### src/rtl/uart_ctrl.sv
// uart_ctrl: bus-mapped UART sequencer. Generates the receiver oversample
// tick (sig16) and transmitter bit tick (sig), queues CPU bytes for the
// transmitter behind a request/idle handshake, and holds received bytes with
// overrun detection and a level interrupt.
//
// Transmitter handshake: tx_en is a request level; the transmitter accepts
// by dropping tx_status (busy) and finishes by raising it again (idle).
// tx_data is only ever changed while the FSM sits in T_IDLE.
module uart_ctrl #(
  parameter int CLK_DIV16 = 27,
  parameter int TXQ_DEPTH = 4
) (
  input  logic        clk,
  input  logic        reset,
  input  logic [31:0] Add,
  input  logic        rd,
  input  logic        wr,
  input  logic [31:0] wdata,
  output logic [31:0] rdata,
  output logic        irq,
  output logic        sig16,
  output logic        sig,
  input  logic        rx_status,
  input  logic [7:0]  rx_data,
  input  logic        tx_status,
  output logic        tx_en,
  output logic [7:0]  tx_data
);

  localparam logic [31:0] ADDR_TXD = 32'h4000_0018;
  localparam logic [31:0] ADDR_RXD = 32'h4000_001C;
  localparam logic [31:0] ADDR_CON = 32'h4000_0020;

  localparam int DW = (CLK_DIV16 > 2) ? $clog2(CLK_DIV16) : 1;
  localparam int AW = $clog2(TXQ_DEPTH);
  localparam logic [DW-1:0] DIV_LAST = DW'(CLK_DIV16 - 1);
  localparam logic [DW-1:0] DIV_HALF = DW'(CLK_DIV16 / 2);
  localparam logic [AW:0]   Q_FULL   = (AW+1)'(TXQ_DEPTH);

  typedef enum logic [1:0] {T_IDLE, T_REQ, T_BUSY} tx_state_t;

  tx_state_t     state;
  logic [DW-1:0] div_cnt;
  logic [3:0]    cnt16;
  logic [7:0]    q_mem [TXQ_DEPTH];
  logic [AW-1:0] q_wr;
  logic [AW-1:0] q_rd;
  logic [AW:0]   q_cnt;
  logic          q_full;
  logic          q_empty;
  logic          push;
  logic          pop;
  logic          txd_wr;
  logic          con_wr;
  logic          rxd_rd;
  logic          tx_irq_en;
  logic          rx_irq_en;
  logic          tx_drop;
  logic          rx_overrun;
  logic          rx_valid;
  logic [7:0]    rx_buf;
  logic          rx_s1;
  logic          rx_s2;
  logic          rx_s3;
  logic          rx_rise;
  logic          unused_wdata;

  assign unused_wdata = ^wdata[31:8];

  assign txd_wr  = wr && (Add == ADDR_TXD);
  assign con_wr  = wr && (Add == ADDR_CON);
  assign rxd_rd  = rd && (Add == ADDR_RXD);
  assign q_full  = (q_cnt == Q_FULL);
  assign q_empty = (q_cnt == '0);
  assign push    = txd_wr && !q_full;
  assign pop     = (state == T_BUSY) && tx_status;
  assign rx_rise = rx_s2 && !rx_s3;
  assign sig     = cnt16[3];

  // Free-running divider: sig16 high for the upper half of each period.
  always_ff @(posedge clk or negedge reset) begin
    if (!reset) begin
      div_cnt <= '0;
      cnt16   <= '0;
      sig16   <= 1'b0;
    end else begin
      sig16 <= (div_cnt >= DIV_HALF);
      if (div_cnt == DIV_LAST) begin
        div_cnt <= '0;
        cnt16   <= cnt16 + 4'd1;
      end else begin
        div_cnt <= div_cnt + DW'(1);
      end
    end
  end

  // TX FIFO storage and occupancy; a full write is dropped and flagged.
  always_ff @(posedge clk or negedge reset) begin
    if (!reset) begin
      for (int i = 0; i < TXQ_DEPTH; i++) q_mem[i] <= '0;
      q_wr  <= '0;
      q_rd  <= '0;
      q_cnt <= '0;
    end else begin
      if (push) begin
        q_mem[q_wr] <= wdata[7:0];
        q_wr        <= q_wr + AW'(1);
      end
      if (pop) q_rd <= q_rd + AW'(1);
      case ({push, pop})
        2'b10:   q_cnt <= q_cnt + (AW+1)'(1);
        2'b01:   q_cnt <= q_cnt - (AW+1)'(1);
        default: q_cnt <= q_cnt;
      endcase
    end
  end

  // Transmit sequencer with registered request and data outputs.
  always_ff @(posedge clk or negedge reset) begin
    if (!reset) begin
      state   <= T_IDLE;
      tx_en   <= 1'b0;
      tx_data <= '0;
    end else begin
      case (state)
        T_IDLE: if (!q_empty) begin
          tx_data <= q_mem[q_rd];
          tx_en   <= 1'b1;
          state   <= T_REQ;
        end
        T_REQ: if (!tx_status) begin
          tx_en <= 1'b0;
          state <= T_BUSY;
        end
        T_BUSY: if (tx_status) state <= T_IDLE;
        default: begin
          tx_en <= 1'b0;
          state <= T_IDLE;
        end
      endcase
    end
  end

  // Control register bits and the two sticky error flags (set beats clear).
  always_ff @(posedge clk or negedge reset) begin
    if (!reset) begin
      tx_irq_en  <= 1'b0;
      rx_irq_en  <= 1'b0;
      tx_drop    <= 1'b0;
      rx_overrun <= 1'b0;
    end else begin
      if (con_wr) begin
        tx_irq_en <= wdata[0];
        rx_irq_en <= wdata[1];
      end
      if (txd_wr && q_full)              tx_drop <= 1'b1;
      else if (con_wr && wdata[6])       tx_drop <= 1'b0;
      if (rx_rise && rx_valid && !rxd_rd) rx_overrun <= 1'b1;
      else if (con_wr && wdata[5])       rx_overrun <= 1'b0;
    end
  end

  // Receive path: synchronise the byte-valid level and capture on its rise.
  always_ff @(posedge clk or negedge reset) begin
    if (!reset) begin
      rx_s1    <= 1'b0;
      rx_s2    <= 1'b0;
      rx_s3    <= 1'b0;
      rx_buf   <= '0;
      rx_valid <= 1'b0;
    end else begin
      rx_s1 <= rx_status;
      rx_s2 <= rx_s1;
      rx_s3 <= rx_s2;
      if (rx_rise) begin
        rx_buf   <= rx_data;
        rx_valid <= 1'b1;
      end else if (rxd_rd) begin
        rx_valid <= 1'b0;
      end
    end
  end

  // Level interrupt, registered.
  always_ff @(posedge clk or negedge reset) begin
    if (!reset) irq <= 1'b0;
    else        irq <= (rx_irq_en && rx_valid) ||
                       (tx_irq_en && q_empty && (state == T_IDLE));
  end

  // Combinational read mux; zero whenever no read is in progress.
  always_comb begin
    rdata = '0;
    if (rd) begin
      case (Add)
        ADDR_RXD: rdata = {24'b0, rx_buf};
        ADDR_CON: rdata = {25'b0, tx_drop, rx_overrun, q_full, rx_valid,
                           q_empty, rx_irq_en, tx_irq_en};
        default:  rdata = '0;
      endcase
    end
  end

endmodule
### config.mk
export PLATFORM = ihp-sg13g2
export DESIGN_NAME = uart_ctrl
export DESIGN_NICKNAME = d
export VERILOG_FILES = /design/src/rtl/uart_ctrl.sv
export SDC_FILE = /design/constraint.sdc
export NUM_CORES = 1
export LEC_CHECK = 0
export ABC_AREA = 1
export BUFFER_PORTS_ARGS = -buffer_cell sg13g2_buf_1
export CORE_MARGIN = 22
export CORE_UTILIZATION = 47
export DETAILED_ROUTE_END_ITERATION = 8
export PLACE_DENSITY = 0.79
export SLEW_MARGIN = 20
export SYNTH_ARGS = -nofsm -noshare
export SYNTH_HDL_FRONTEND = slang
export SYNTH_SLANG_ARGS = --single-unit
### constraint.sdc
create_clock -name clk -period 1 [get_ports clk]
set_input_delay 0 -clock clk [delete_from_list [all_inputs] [get_ports clk]]
set_output_delay 0 -clock clk [all_outputs]
set_load 0.02 [all_outputs]
**Word-level counts from Yosys, hierarchy flattened**

Cells that the tools add are included.

- Register bits: 77
- Input port bits: 78
- Output and inout port bits: 44

- Add/subtract/negate cells: 6
- Magnitude comparators: 4
- Equal/unequal tests: 12
- Mux-type cells: 23
- Bitwise gates (word level): 4
- Reduce and logical (&&, ||, !) cells: 28

Operator list:

| cell | count |
|---|---|
| $eq A32 B31 Y1 const B | 3 |
| $bwmux W32 | 1 |
| $mux W8 | 4 |
| $bmux W8 S2 | 1 |
| $demux W8 S2 | 1 |
| $pmux W8 S2 | 1 |
| $logic_and A1 B1 Y1 | 15 |
| $mux W1 | 8 |
| $reduce_bool A2 Y1 | 4 |
| $ge A3 B3 Y1 const B | 2 |
| $mux W2 | 3 |
| $ne A2 B2 Y1 const B | 3 |
| $not A2 Y3 | 2 |
| $pmux W2 S3 | 1 |
| $pmux W3 S2 | 1 |
| $reduce_and A3 Y1 | 2 |
| $add A5 B1 Y5 const B | 1 |
| $eq A5 B5 Y1 const B | 1 |
| $ge A5 B4 Y1 const B | 1 |
| $mux W5 | 1 |
| $add A2 B1 Y2 const B | 2 |
| $add A4 B1 Y4 const B | 1 |
| $eq A2 B1 Y1 const B | 2 |
| $eq A2 B2 Y1 const B | 2 |
| other kinds (11) | 14 |

**Depth between registers and ports, before layout**

Gate-level depths: netlist of run 1.

- Word-level depth: 6
- Depth in mapped cells: 11

**Least setup slack after synthesis of run 1**

OpenSTA, ideal clock, no wires.

- Path type: register -> register
- Start point: register q_cnt[0]
- End point: register q_mem[28] in the netlist's numbering
- Library setup time: 0.126 ns
- Arrival time: 0.933 ns
- Required time: 0.874 ns
- Slack: -0.060 ns
- Cell stages (with the launch flop): 11
- Path buffers: 2
- Path through: dfrbpq_1 > nor2_1 > inv_1 > nor2_1 > inv_1 > nand2_2 > buf_8 > nor3_2 > buf_8 > nand2_2 > o21ai_1

- Longest elaborated chain between the ends: 3

RTL lines:

| item | line | RTL |
|---|---|---|
| from (decl) | 48 | `logic [AW:0] q_cnt;` |
| from (signal assigned) | 111 | `2'b10: q_cnt <= q_cnt + (AW+1)'(1);` |
| from (signal assigned) | 112 | `2'b01: q_cnt <= q_cnt - (AW+1)'(1);` |
| from (signal assigned) | 113 | `default: q_cnt <= q_cnt;` |
| $eq A3 B3 Y1 | 73 | `assign q_full = (q_cnt == Q_FULL);` |
| $logic_not A1 Y1 | 75 | `assign push = txd_wr && !q_full;` |
| $logic_and A1 B1 Y1 | 75 |  |
| to (signal, indexed assignment) | 106 | `q_mem[q_wr] <= wdata[7:0];` |
| to (decl) | 45 | `logic [7:0] q_mem [TXQ_DEPTH];` |

No other way between the ends.
A chain may end at the register's enable or synchronous reset.

**Worst setup path after layout of run 1**

- Start point: register q_cnt[1]
- End point: output port rdata[4]

- Longest elaborated chain between the ends: 3

RTL lines:

| item | line | RTL |
|---|---|---|
| $eq A3 B3 Y1 | 73 |  |
| $pmux W8 S2 | 195 | `case (Add)` |
| $mux W8 | 194 | `if (rd) begin` |
| to (decl) | 19 | `output logic [31:0] rdata,` |

No other way between the ends.

==> results of run 1 <==
[power by group through the flow]
| stage | clock, W | sequential, W | combinational [W] |
|---|---|---|---|
| 5_1_grt | 0.00234 | 0.00461 | 0.00179 |
| 2_1_floorplan | 0 | 0.00467 | 0.000796 |
| 3_3_place_gp | 0 | 0.00460 | 0.00130 |
| 6_report | 0.00219 | 0.00458 | 0.00162 |
| 4_1_cts | 0.00220 | 0.00458 | 0.00146 |
| 3_5_place_dp | 0 | 0.00462 | 0.00134 |
[what timing repair did]
item                       in CTS  in global routing
gates resized for setup        31                 45
setup endpoints to repair      34                 52
hold endpoints to repair       47                  0
setup buffers                  15                 12
pin swaps                       6                 17
hold buffers                   18                  0
[tightest hold or removal path: cells and delay by family]
kind	cells	cell delay, ns
AND/OR/NAND/NOR	6	0.24
buffers and inverters	2	0.13
[registers in the layout, indices dropped and copies added (netlist names)]
| name | count |
|---|---|
| cnt16 | 4 |
| div_cnt | 5 |
| irq | 1 |
| q_cnt | 3 |
| q_mem | 32 |
| q_rd | 2 |
| q_wr | 2 |
| rx_buf | 8 |
| rx_irq_en | 1 |
| rx_overrun | 1 |
| rx_s1 | 1 |
| rx_s2 | 1 |
| rx_s3 | 1 |
| rx_valid | 1 |
| sig16 | 1 |
| state | 2 |
| tx_data | 8 |
| tx_drop | 1 |
| tx_en | 1 |
| tx_irq_en | 1 |
[cells by family (layout without fill, tap and decap cells)]
logic type	Yosys count	count (layout)	synth area share (%)
buffers and inverters	90	259	8.706
flip-flops	77	77	55.69
AO/OA/AOI/OAI	96	96	13.34
multiplexers	10	10	2.679
XOR/XNOR	9	9	1.929
AND/OR/NAND/NOR	135	135	17.55
other	1	24	0.1072
[layer usage]
| metal | up-vias | wire length, µm | GRT usage [%] |
|---|---|---|---|
| Metal2 | 1582 | 8777 | 21.59 |
| Metal3 | 167 | 5709 | 9.999 |
| Metal5 | - | 23 | 0 |
| Metal1 | 1733 | - | - |
| Metal4 | 4 | 1107 | 0.1376 |
[cells in the final DEF (no fill, tap or decap), drive strengths merged]
cell type	synthesis	routed
buf	33	181
dfrbpq	77	77
nand2	72	72
o21ai	60	60
inv	57	60
a21oi	27	27
nor2	26	26
tielo	1	24
dlygate4sd3	0	18
nor3	12	12
mux2	10	10
nor2b	10	10
a21o	9	9
xnor2	8	8
nand2b	6	6
nand3	5	5
nor4	2	2
and4	1	1
nand4	1	1
xor2	1	1
[final cells by class]
| type | count | area (µm²) | area share, % |
|---|---|---|---|
| Sequential cell | 77 | 3778 | 41.54 |
| Multi-Input combinational cell | 250 | 2578 | 28.35 |
| Timing Repair Buffer | 171 | 1747 | 19.21 |
| Clock buffer | 28 | 471.7 | 5.188 |
| Inverter | 57 | 328.4 | 3.611 |
| Tie cell | 24 | 174.2 | 1.915 |
| Clock inverter | 3 | 16.33 | 0.1796 |
[path summary, 6_finish.rpt]
kind                          start         end  cells after the start
min                         Add[30]     tx_drop                      8
max reg2reg                q_cnt[1]     tx_drop                     12
min in group asynchronous     reset   q_mem[22]                      2
min reg2reg                   rx_s1       rx_s2                      0
max                        q_cnt[1]    rdata[4]                      7
max in group asynchronous     reset  rx_overrun                      3
[through the flow]
step	TNS [ns]	hold slack [ns]	setup WS (ns)	power [W]
after CTS	-0.6695	0.05806	-0.07093	0.008233
after global placement	-2.076	0.08599	-0.1108	0.005901
final	-1.750	0.08382	-0.1227	0.008392
after floorplan	-0.1948	0.03223	-0.03706	0.005468
after detailed placement	-4.429	0.08813	-0.1828	0.005960
after global routing	-3.895	0.08279	-0.1923	0.008744
==> results.md, run 1 <==
- Initial antenna violation count: 0
- Root Driver: buf_4
- DRT Pass-1 Iters: 4
- CTS tree: built
- Sequential power share: 54.6%
- Final net count: 676
- Cell taking the most area after synthesis: dfrbpq_1
- Tot GR Track Use: 7.566%
- DPL Wire Length: 10780 µm
- Critical Path RT: 1.00 ns
- Vias: 3486
- Antenna cells: 0
- Commonest cells in the netlist: dfrbpq_1, nand2_1, o21ai_1
- FMAX: 0.8907 GHz
- Top cells by area, synth: dfrbpq_1, o21ai_1, nand2_1, inv_1, a21oi_1
- Slowest CP cell: dfrbpq_2
- DRC: 0
- Std cell rows: 31
- CP Cell Sequence: nor2_2 -> inv_2 -> nor2_2 -> inv_2 -> buf_2 -> o21ai_1 -> buf_2
- Seq/Total Area, Yosys: 55.69%
- Filler cells: 641
- Drt total wl: 15620 µm
- Clk slew on worst S/H paths: 0.03 ns
- Max-fanout violation count: 1
- WL/cell: 25.60 µm
- Pwr/cell area: 922.8 nW/µm²
- CTS sink count: 77
- Int Power: 0.006457 W
- DP Area: 7767 µm²
- Area Overhead vs Synth: 34.26%
- Arrival @ worst endpoint: 1.12 ns
- Period minus WS final: 1.123 ns
- Syn Area/Cell: 16.20 µm²
- H-tree depth: 4
- Clk buf depth: 2
- Sw frac: 23.05%
- Fin util: 64.93%
- Final Hold Fails: 0
- Crit-path leading delay family: buffers and inverters
- Insertion delay to the later sink of the worst-skew pair: 0.33 ns
- Max-slew headroom at the worst pin: 90.98%
- Clock Skews: 0.003681 ns
- Min-delay worst type: in2reg
- Switching power: 0.001934 W
- Share of post-route cells with drive strength above 1: 22.30%
- Port-buffer cells: 73
- # setup viols final: 39
- Startpoint types: flip-flop
- Gpl congestion: 0.5805
- RSZ-0062 raised after global routing: true
- Failing checks: fanout limit, setup timing
- Cell area after layout: 9094 µm²
- Placed cell count: 538
- Netlist cell types: 28
- Clock power frac: 26.1%
- Ports: 122
- FF-to-FF setup slack: -0.11 ns
- Post-synthesis cell area: 6773 µm²
- Max-cap violations: 0
- First-pass GRT wire length: 22480 µm
- Post-synth top area share: 55.69%
- Status: finished, violations left
- Top-count cell post-synth: dfrbpq_1
- GRT overflow: 0
- Initial cell density of the core: 48.36%
- Crit Path Class: reg2out
- Die ar.: 26910 µm²
- Tcrit/Tclk final: 112.3%
- Worst slew pin tran: 0.2262 ns
- Chip Width: 164.0 µm
- Combinational cell fraction of total power: 19.3%
- Max VDD drop: 0.009507 V
- Pin count of the biggest net entering global routing: 17
- Top_reg_cell synth: dfrbpq_1
- Starting DRT DRC Count: 249
- Tap cells: 0
- Height of the die: 164.0 µm
- Vias in the first global route: 3299
- Layout Cells excl Fill: 610
- Slew Viols, Final: 0
- CP Max Fanout: 3
- Synth warnings: 1
- Lkg Pwr: 383.5 nW
- Post-Syn Instances: 418
- Seq cells post-synth: 77
- Via density: 5.715
- Core Box Area: 14010 µm²
- Setup WS post-layout: -0.1227 ns
- Final ANT Viol Nets: 0
- Buf+Inv Stages, Crit Path: 4
- Setup crit end kind: primary output
- CTS Buf Count: 17
- CP max stage delay: 0.19 ns
(Power assumes the default switching activity.)
==> inputs of run 2 (changes only) <==
--- a/config.mk
+++ b/config.mk
@@ -8,9 +8,9 @@
 export ABC_AREA = 1
 export BUFFER_PORTS_ARGS = -buffer_cell sg13g2_buf_1
 export CORE_MARGIN = 22
-export CORE_UTILIZATION = 47
+export CORE_UTILIZATION = 50
 export DETAILED_ROUTE_END_ITERATION = 8
-export PLACE_DENSITY = 0.79
+export PLACE_DENSITY = 0.81
 export SLEW_MARGIN = 20
 export SYNTH_ARGS = -nofsm -noshare
 export SYNTH_HDL_FRONTEND = slang
==> constraint.sdc (replaced) <==
create_clock -name clk -period 1.3 [get_ports clk]
set_input_delay 0 -clock clk [delete_from_list [all_inputs] [get_ports clk]]
set_output_delay 0 -clock clk [all_outputs]
set_load 0.02 [all_outputs]
==> results.md, run 2 (same netlist as run 1, synthesis figures left out) <==
- Area Overhead vs Synth: 21.22%
- H-tree depth: 4
- Vias in the first global route: 3246
- Final net count: 631
- DPL Wire Length: 10230 µm
- Final ANT Viol Nets: 0
- Min-delay worst type: in2reg
- First-pass GRT wire length: 20910 µm
- Max-fanout violation count: 1
- FMAX: 0.8518 GHz
- Layout Cells excl Fill: 554
- CTS tree: built
- CTS sink count: 77
- Tot GR Track Use: 7.216%
- CP max stage delay: 0.19 ns
- Status: finished, violations left
- Largest Register: q_mem
- CTS Buf Count: 17
- FF+latch area: 3772 µm²
- Max-slew headroom at the worst pin: 88.57%
- Drt total wl: 13240 µm
- Tap cells: 0
- Pin count of the biggest net entering global routing: 17
- Root Driver: buf_4
- Most frequent cells in the layout: buf_1, dfrbpq_1, nand2_1, o21ai_1, inv_1
- Vias: 3058
- GRT overflow: 0
- Starting DRT DRC Count: 170
- Gpl congestion: 0.5148
- Biggest regs: q_mem (32), rx_buf (8), tx_data (8)
- DRT Pass-1 Iters: 4
- Clock Skews: 0.004834 ns
- WL/cell: 23.89 µm
- Max VDD drop: 0.02011 V
- Via density: 5.520
- Antenna cells: 0
- Crit Path Class: reg2reg
- Critical Path RT: 1.49 ns
- # setup viols final: 0
- Arrival @ worst endpoint: 1.37 ns
- Filler cells: 634
- Initial cell density of the core: 51.42%
- Period minus WS final: 1.174 ns
- Largest register FFs: 32
- Setup crit end kind: flip-flop
- Core Box Area: 13170 µm²
- RSZ-0062 raised after global routing: true
- CP Cell Sequence: nor2_1 -> inv_1 -> nor2_1 -> inv_1 -> nand2_2 -> buf_2 -> nor3_2 -> buf_2 -> o21ai_1
- CP Max Fanout: 8
- Tcrit/Tclk final: 90.30%
- Most common cell after layout, fill and taps aside: buf_1
- Final Hold Fails: 0
- Area occupied by multi-input gates: 2404 µm²
- Share of post-route cells with drive strength above 1: 9.928%
- Placed cell count: 511
- Lkg Pwr: 367.9 nW
- Final Power: 0.006078 W
- Pwr/cell area: 740.3 nW/µm²
- Std cell rows: 30
- Clk slew on worst S/H paths: 0.03 ns
- Port-buffer cells: 73
- Ports: 122
- Chip Width: 160.4 µm
- Startpoint types: flip-flop
- Worst slew pin tran: 0.2866 ns
- Height of the die: 160.4 µm
- Failing checks: fanout limit
- Insertion delay to the later sink of the worst-skew pair: 0.33 ns
- Die ar.: 25730 µm²
- Clk buf depth: 2
- DRC: 0
- Slowest CP cell: dfrbpq_1
- Initial antenna violation count: 0
- Slew Viols, Final: 0
- Max-cap violations: 0
[run 2: cell count changes in the layout (fill, tap and decap cells not counted), moves of 4 or more]
cell	before	now
buf_8	29	18
nand2_1	35	67
buf_2	22	9
inv_2	4	0
nor2_2	17	9
buf_1	125	96
inv_1	54	59
nand2_2	37	5
nor2_1	9	17
[run 2: layer usage]
metal | GRT usage, % | up-vias | wire [µm]
Metal5 | 0 | - | 0
Metal4 | 0.3897 | 0 | 463
Metal3 | 9.205 | 69 | 4803
Metal2 | 20.76 | 1357 | 7969
Metal1 | - | 1632 | -
[run 2: area by class of cell]
class | instances | area share, %
flip-flops and latches | 77 | 45.94
multi-input cells | 250 | 29.28
repair buffers | 126 | 13.83
clock buffers | 17 | 4.773
inverters | 57 | 3.845
tie cells | 24 | 2.122
clock inverters | 3 | 0.1989
[run 2: metrics by stage]
step | instance area, µm² | setup TNS, ns | utilization (%) | hold slack (ns) | setup slack [ns]
after floorplan | 6940 | 0 | - | 0.03223 | 0.2405
after global placement | 7441 | 0 | 56.49 | 0.08610 | 0.1071
after detailed placement | 7441 | 0 | 56.49 | 0.08446 | 0.04136
after CTS | 8159 | 0 | 61.94 | 0.004317 | 0.07837
after global routing | 8210 | -0.01210 | 62.33 | 0.02522 | -0.01210
final | 8210 | 0 | 62.33 | 0.02350 | 0.1260
[run 2: where the power goes]
group	internal (W)	switching, W
Clock	0.000934	0.000602
Sequential	0.00341	0.000107
Combinational	0.000396	0.000633
[run 2: worst max-delay path: cells and delay by family (launching register included)]
family	cells	cell delay (ns)
flip-flops	1	0.19
buffers and inverters	4	0.40
AND/OR/NAND/NOR	4	0.31
AO/OA/AOI/OAI	1	0.12
[run 2: worst paths after layout]
| kind | from | endpoint | slack (ns) | cells after the start |
|---|---|---|---|---|
| worst max-delay path | q_cnt[0] | q_mem[10] | 0.13 | 9 |
| worst min-delay path | Add[30] | tx_drop | 0.02 | 7 |
| worst max register to register | q_cnt[0] | q_mem[10] | 0.13 | 9 |
| worst min register to register | rx_s1 | rx_s2 | 0.19 | 0 |
| max in group asynchronous | reset | tx_data[3] | 0.50 | 4 |
| min in group asynchronous | reset | rx_s2 | 0.34 | 2 |
[run 2: repair_timing]
item	in CTS	in global routing
setup buffers	0	4
endpoints found under the hold margin	48	0
setup endpoints to repair	0	14
resized for setup	0	3
hold buffers	19	0
==> inputs of run 3 (changes only) <==
--- a/config.mk
+++ b/config.mk
@@ -6,11 +6,12 @@
 export NUM_CORES = 1
 export LEC_CHECK = 0
 export ABC_AREA = 1
-export BUFFER_PORTS_ARGS = -buffer_cell sg13g2_buf_1
+export CORE_ASPECT_RATIO = 1.25
 export CORE_MARGIN = 22
 export CORE_UTILIZATION = 50
 export DETAILED_ROUTE_END_ITERATION = 8
-export PLACE_DENSITY = 0.81
+export DONT_BUFFER_PORTS = 1
+export PLACE_DENSITY = 0.7
 export SLEW_MARGIN = 20
 export SYNTH_ARGS = -nofsm -noshare
 export SYNTH_HDL_FRONTEND = slang
==> results.md, run 3 (same netlist as run 1, synthesis figures left out) <==
- Area Overhead vs Synth: 13.53%
- Largest Register: q_mem
- Most common cell after layout, fill and taps aside: dfrbpq_1
- Die ar.: 25790 µm²
- Share of post-route cells with drive strength above 1: 11.18%
- Chip Width: 148.1 µm
- Min-delay worst type: in2reg
- Vias in the first global route: 2925
- Port-buffer cells: 0
- Core Box Area: 13330 µm²
- Root Driver: buf_4
- CTS sink count: 77
- Startpoint types: flip-flop
- Lkg Pwr: 399.6 nW
- Height of the die: 174.1 µm
- FMAX: 0.8453 GHz
- Failing checks: fanout limit
- R2r worst-path depth: 9
- Worst slew pin tran: 0.3118 ns
- Biggest regs: q_mem (32), rx_buf (8), tx_data (8)
- Filler cells: 703
- Antenna cells: 0
- Pin count of the biggest net entering global routing: 78
- Via density: 5.932
- H-tree depth: 4
- CP Max Fanout: 7
- Drt total wl: 12500 µm
- CTS Buf Count: 17
- Final ANT Viol Nets: 0
- Initial antenna violation count: 0
- Tap cells: 0
- Setup crit end kind: flip-flop
- Pwr/cell area: 784.8 nW/µm²
- GRT overflow: 0
- Clk buf depth: 2
- RSZ-0062 raised after global routing: false
- DRT Pass-1 Iters: 5
- # setup viols final: 0
- Setup WS post-layout: 0.1170 ns
- Max-fanout violation count: 2
- Clock Skews: 0.003271 ns
- Most frequent cells in the layout: dfrbpq_1, nand2_1, o21ai_1, inv_1, a21oi_1
- Vias: 2812
- DRC: 0
- FF+latch area: 3772 µm²
- Slew Viols, Final: 0
- Tot GR Track Use: 6.930%
- Std cell rows: 34
- Crit Path Class: reg2reg
- Clk slew on worst S/H paths: 0.03 ns
- First-pass GRT wire length: 19680 µm
- Area occupied by multi-input gates: 2404 µm²
- Insertion delay to the later sink of the worst-skew pair: 0.33 ns
- Initial cell density of the core: 50.83%
- WL/cell: 26.37 µm
- Final net count: 551
- Arrival @ worst endpoint: 1.39 ns
- Status: finished, violations left
- Gpl congestion: 0.5750
- Setup TNS: 0 ns
- Largest register FFs: 32
- CTS tree: built
- Critical Path RT: 1.50 ns
- Period minus WS final: 1.183 ns
- Max VDD drop: 0.006806 V
- Hold path cells: 5
- DPL Wire Length: 9115 µm
- Starting DRT DRC Count: 147
- Ports: 122
- Max-cap violations: 0
- Tcrit/Tclk final: 91.00%
- Max-slew headroom at the worst pin: 87.57%
- Final Hold Fails: 0
- Post-place setup slack: 0.07117 ns
-- run 3: cell count changes in the layout (fill, tap and decap cells not counted), sizes merged --
| cell | previous run | this run |
|---|---|---|
| buf | 124 | 40 |
| dlygate4sd3 | 19 | 23 |
-- run 3: routing by layer --
layer / vias to the layer above / wire length (µm) / track usage [%]
Metal5: - / 12 / 0
Metal3: 49 / 5096 / 9.890
Metal1: 1473 / - / -
Metal4: 4 / 264 / 0
Metal2: 1286 / 7125 / 18.86
-- run 3: final cells by class --
| type | instances | area share (%) |
|---|---|---|
| Inverter | 57 | 4.129 |
| Clock buffer | 17 | 5.097 |
| Tie cell | 24 | 2.265 |
| Multi-Input combinational cell | 250 | 31.26 |
| Clock inverter | 3 | 0.2124 |
| Sequential cell | 77 | 49.06 |
| Timing Repair Buffer | 46 | 7.975 |
-- run 3: critical path, stage by stage, from the launching register on --
cell      delay, ns
dfrbpq_1       0.20
nor2_1         0.06
inv_1          0.07
nor2_1         0.06
inv_2          0.05
nand2_2        0.13
nor3_2         0.18
buf_1          0.18
nand2_1        0.07
o21ai_1        0.04
-- run 3: power breakdown --
part           switching, W  internal, W
clock              0.000603     0.000934
sequential         0.000211      0.00341
combinational      0.000514     0.000363
-- run 3: path summary, 6_finish.rpt --
kind | from | end | slack (ns)
setup / recovery | q_cnt[0] | q_mem[0] | 0.12
hold / removal | Add[7] | tx_irq_en | 0.03
setup reg to reg | q_cnt[0] | q_mem[0] | 0.12
hold reg to reg | rx_s1 | rx_s2 | 0.19
max in group asynchronous | reset | cnt16[3] | 0.85
min in group asynchronous | reset | rx_buf[4] | 0.37
-- run 3: what timing repair did --
item | CTS | global route
endpoints found under the hold margin | 127 | 77
setup buffers | 0 | 2
setup endpoints to repair | 0 | 22
resized for setup | 0 | 3
hold buffers | 22 | 2
-- run 3: through the flow --
step	cell area [µm²]	power [W]	cells	util, %	hold WS [ns]
after global placement	6840	0.004401	428	51.33	0.03266
after floorplan	6940	0.004189	441	-	0.03223
after detailed placement	6840	0.004432	428	51.33	0.03265
after CTS	7608	0.006022	470	57.09	-0.2235
final	7689	0.006034	474	57.71	0.03423
after global routing	7689	0.006292	474	57.71	0.02922
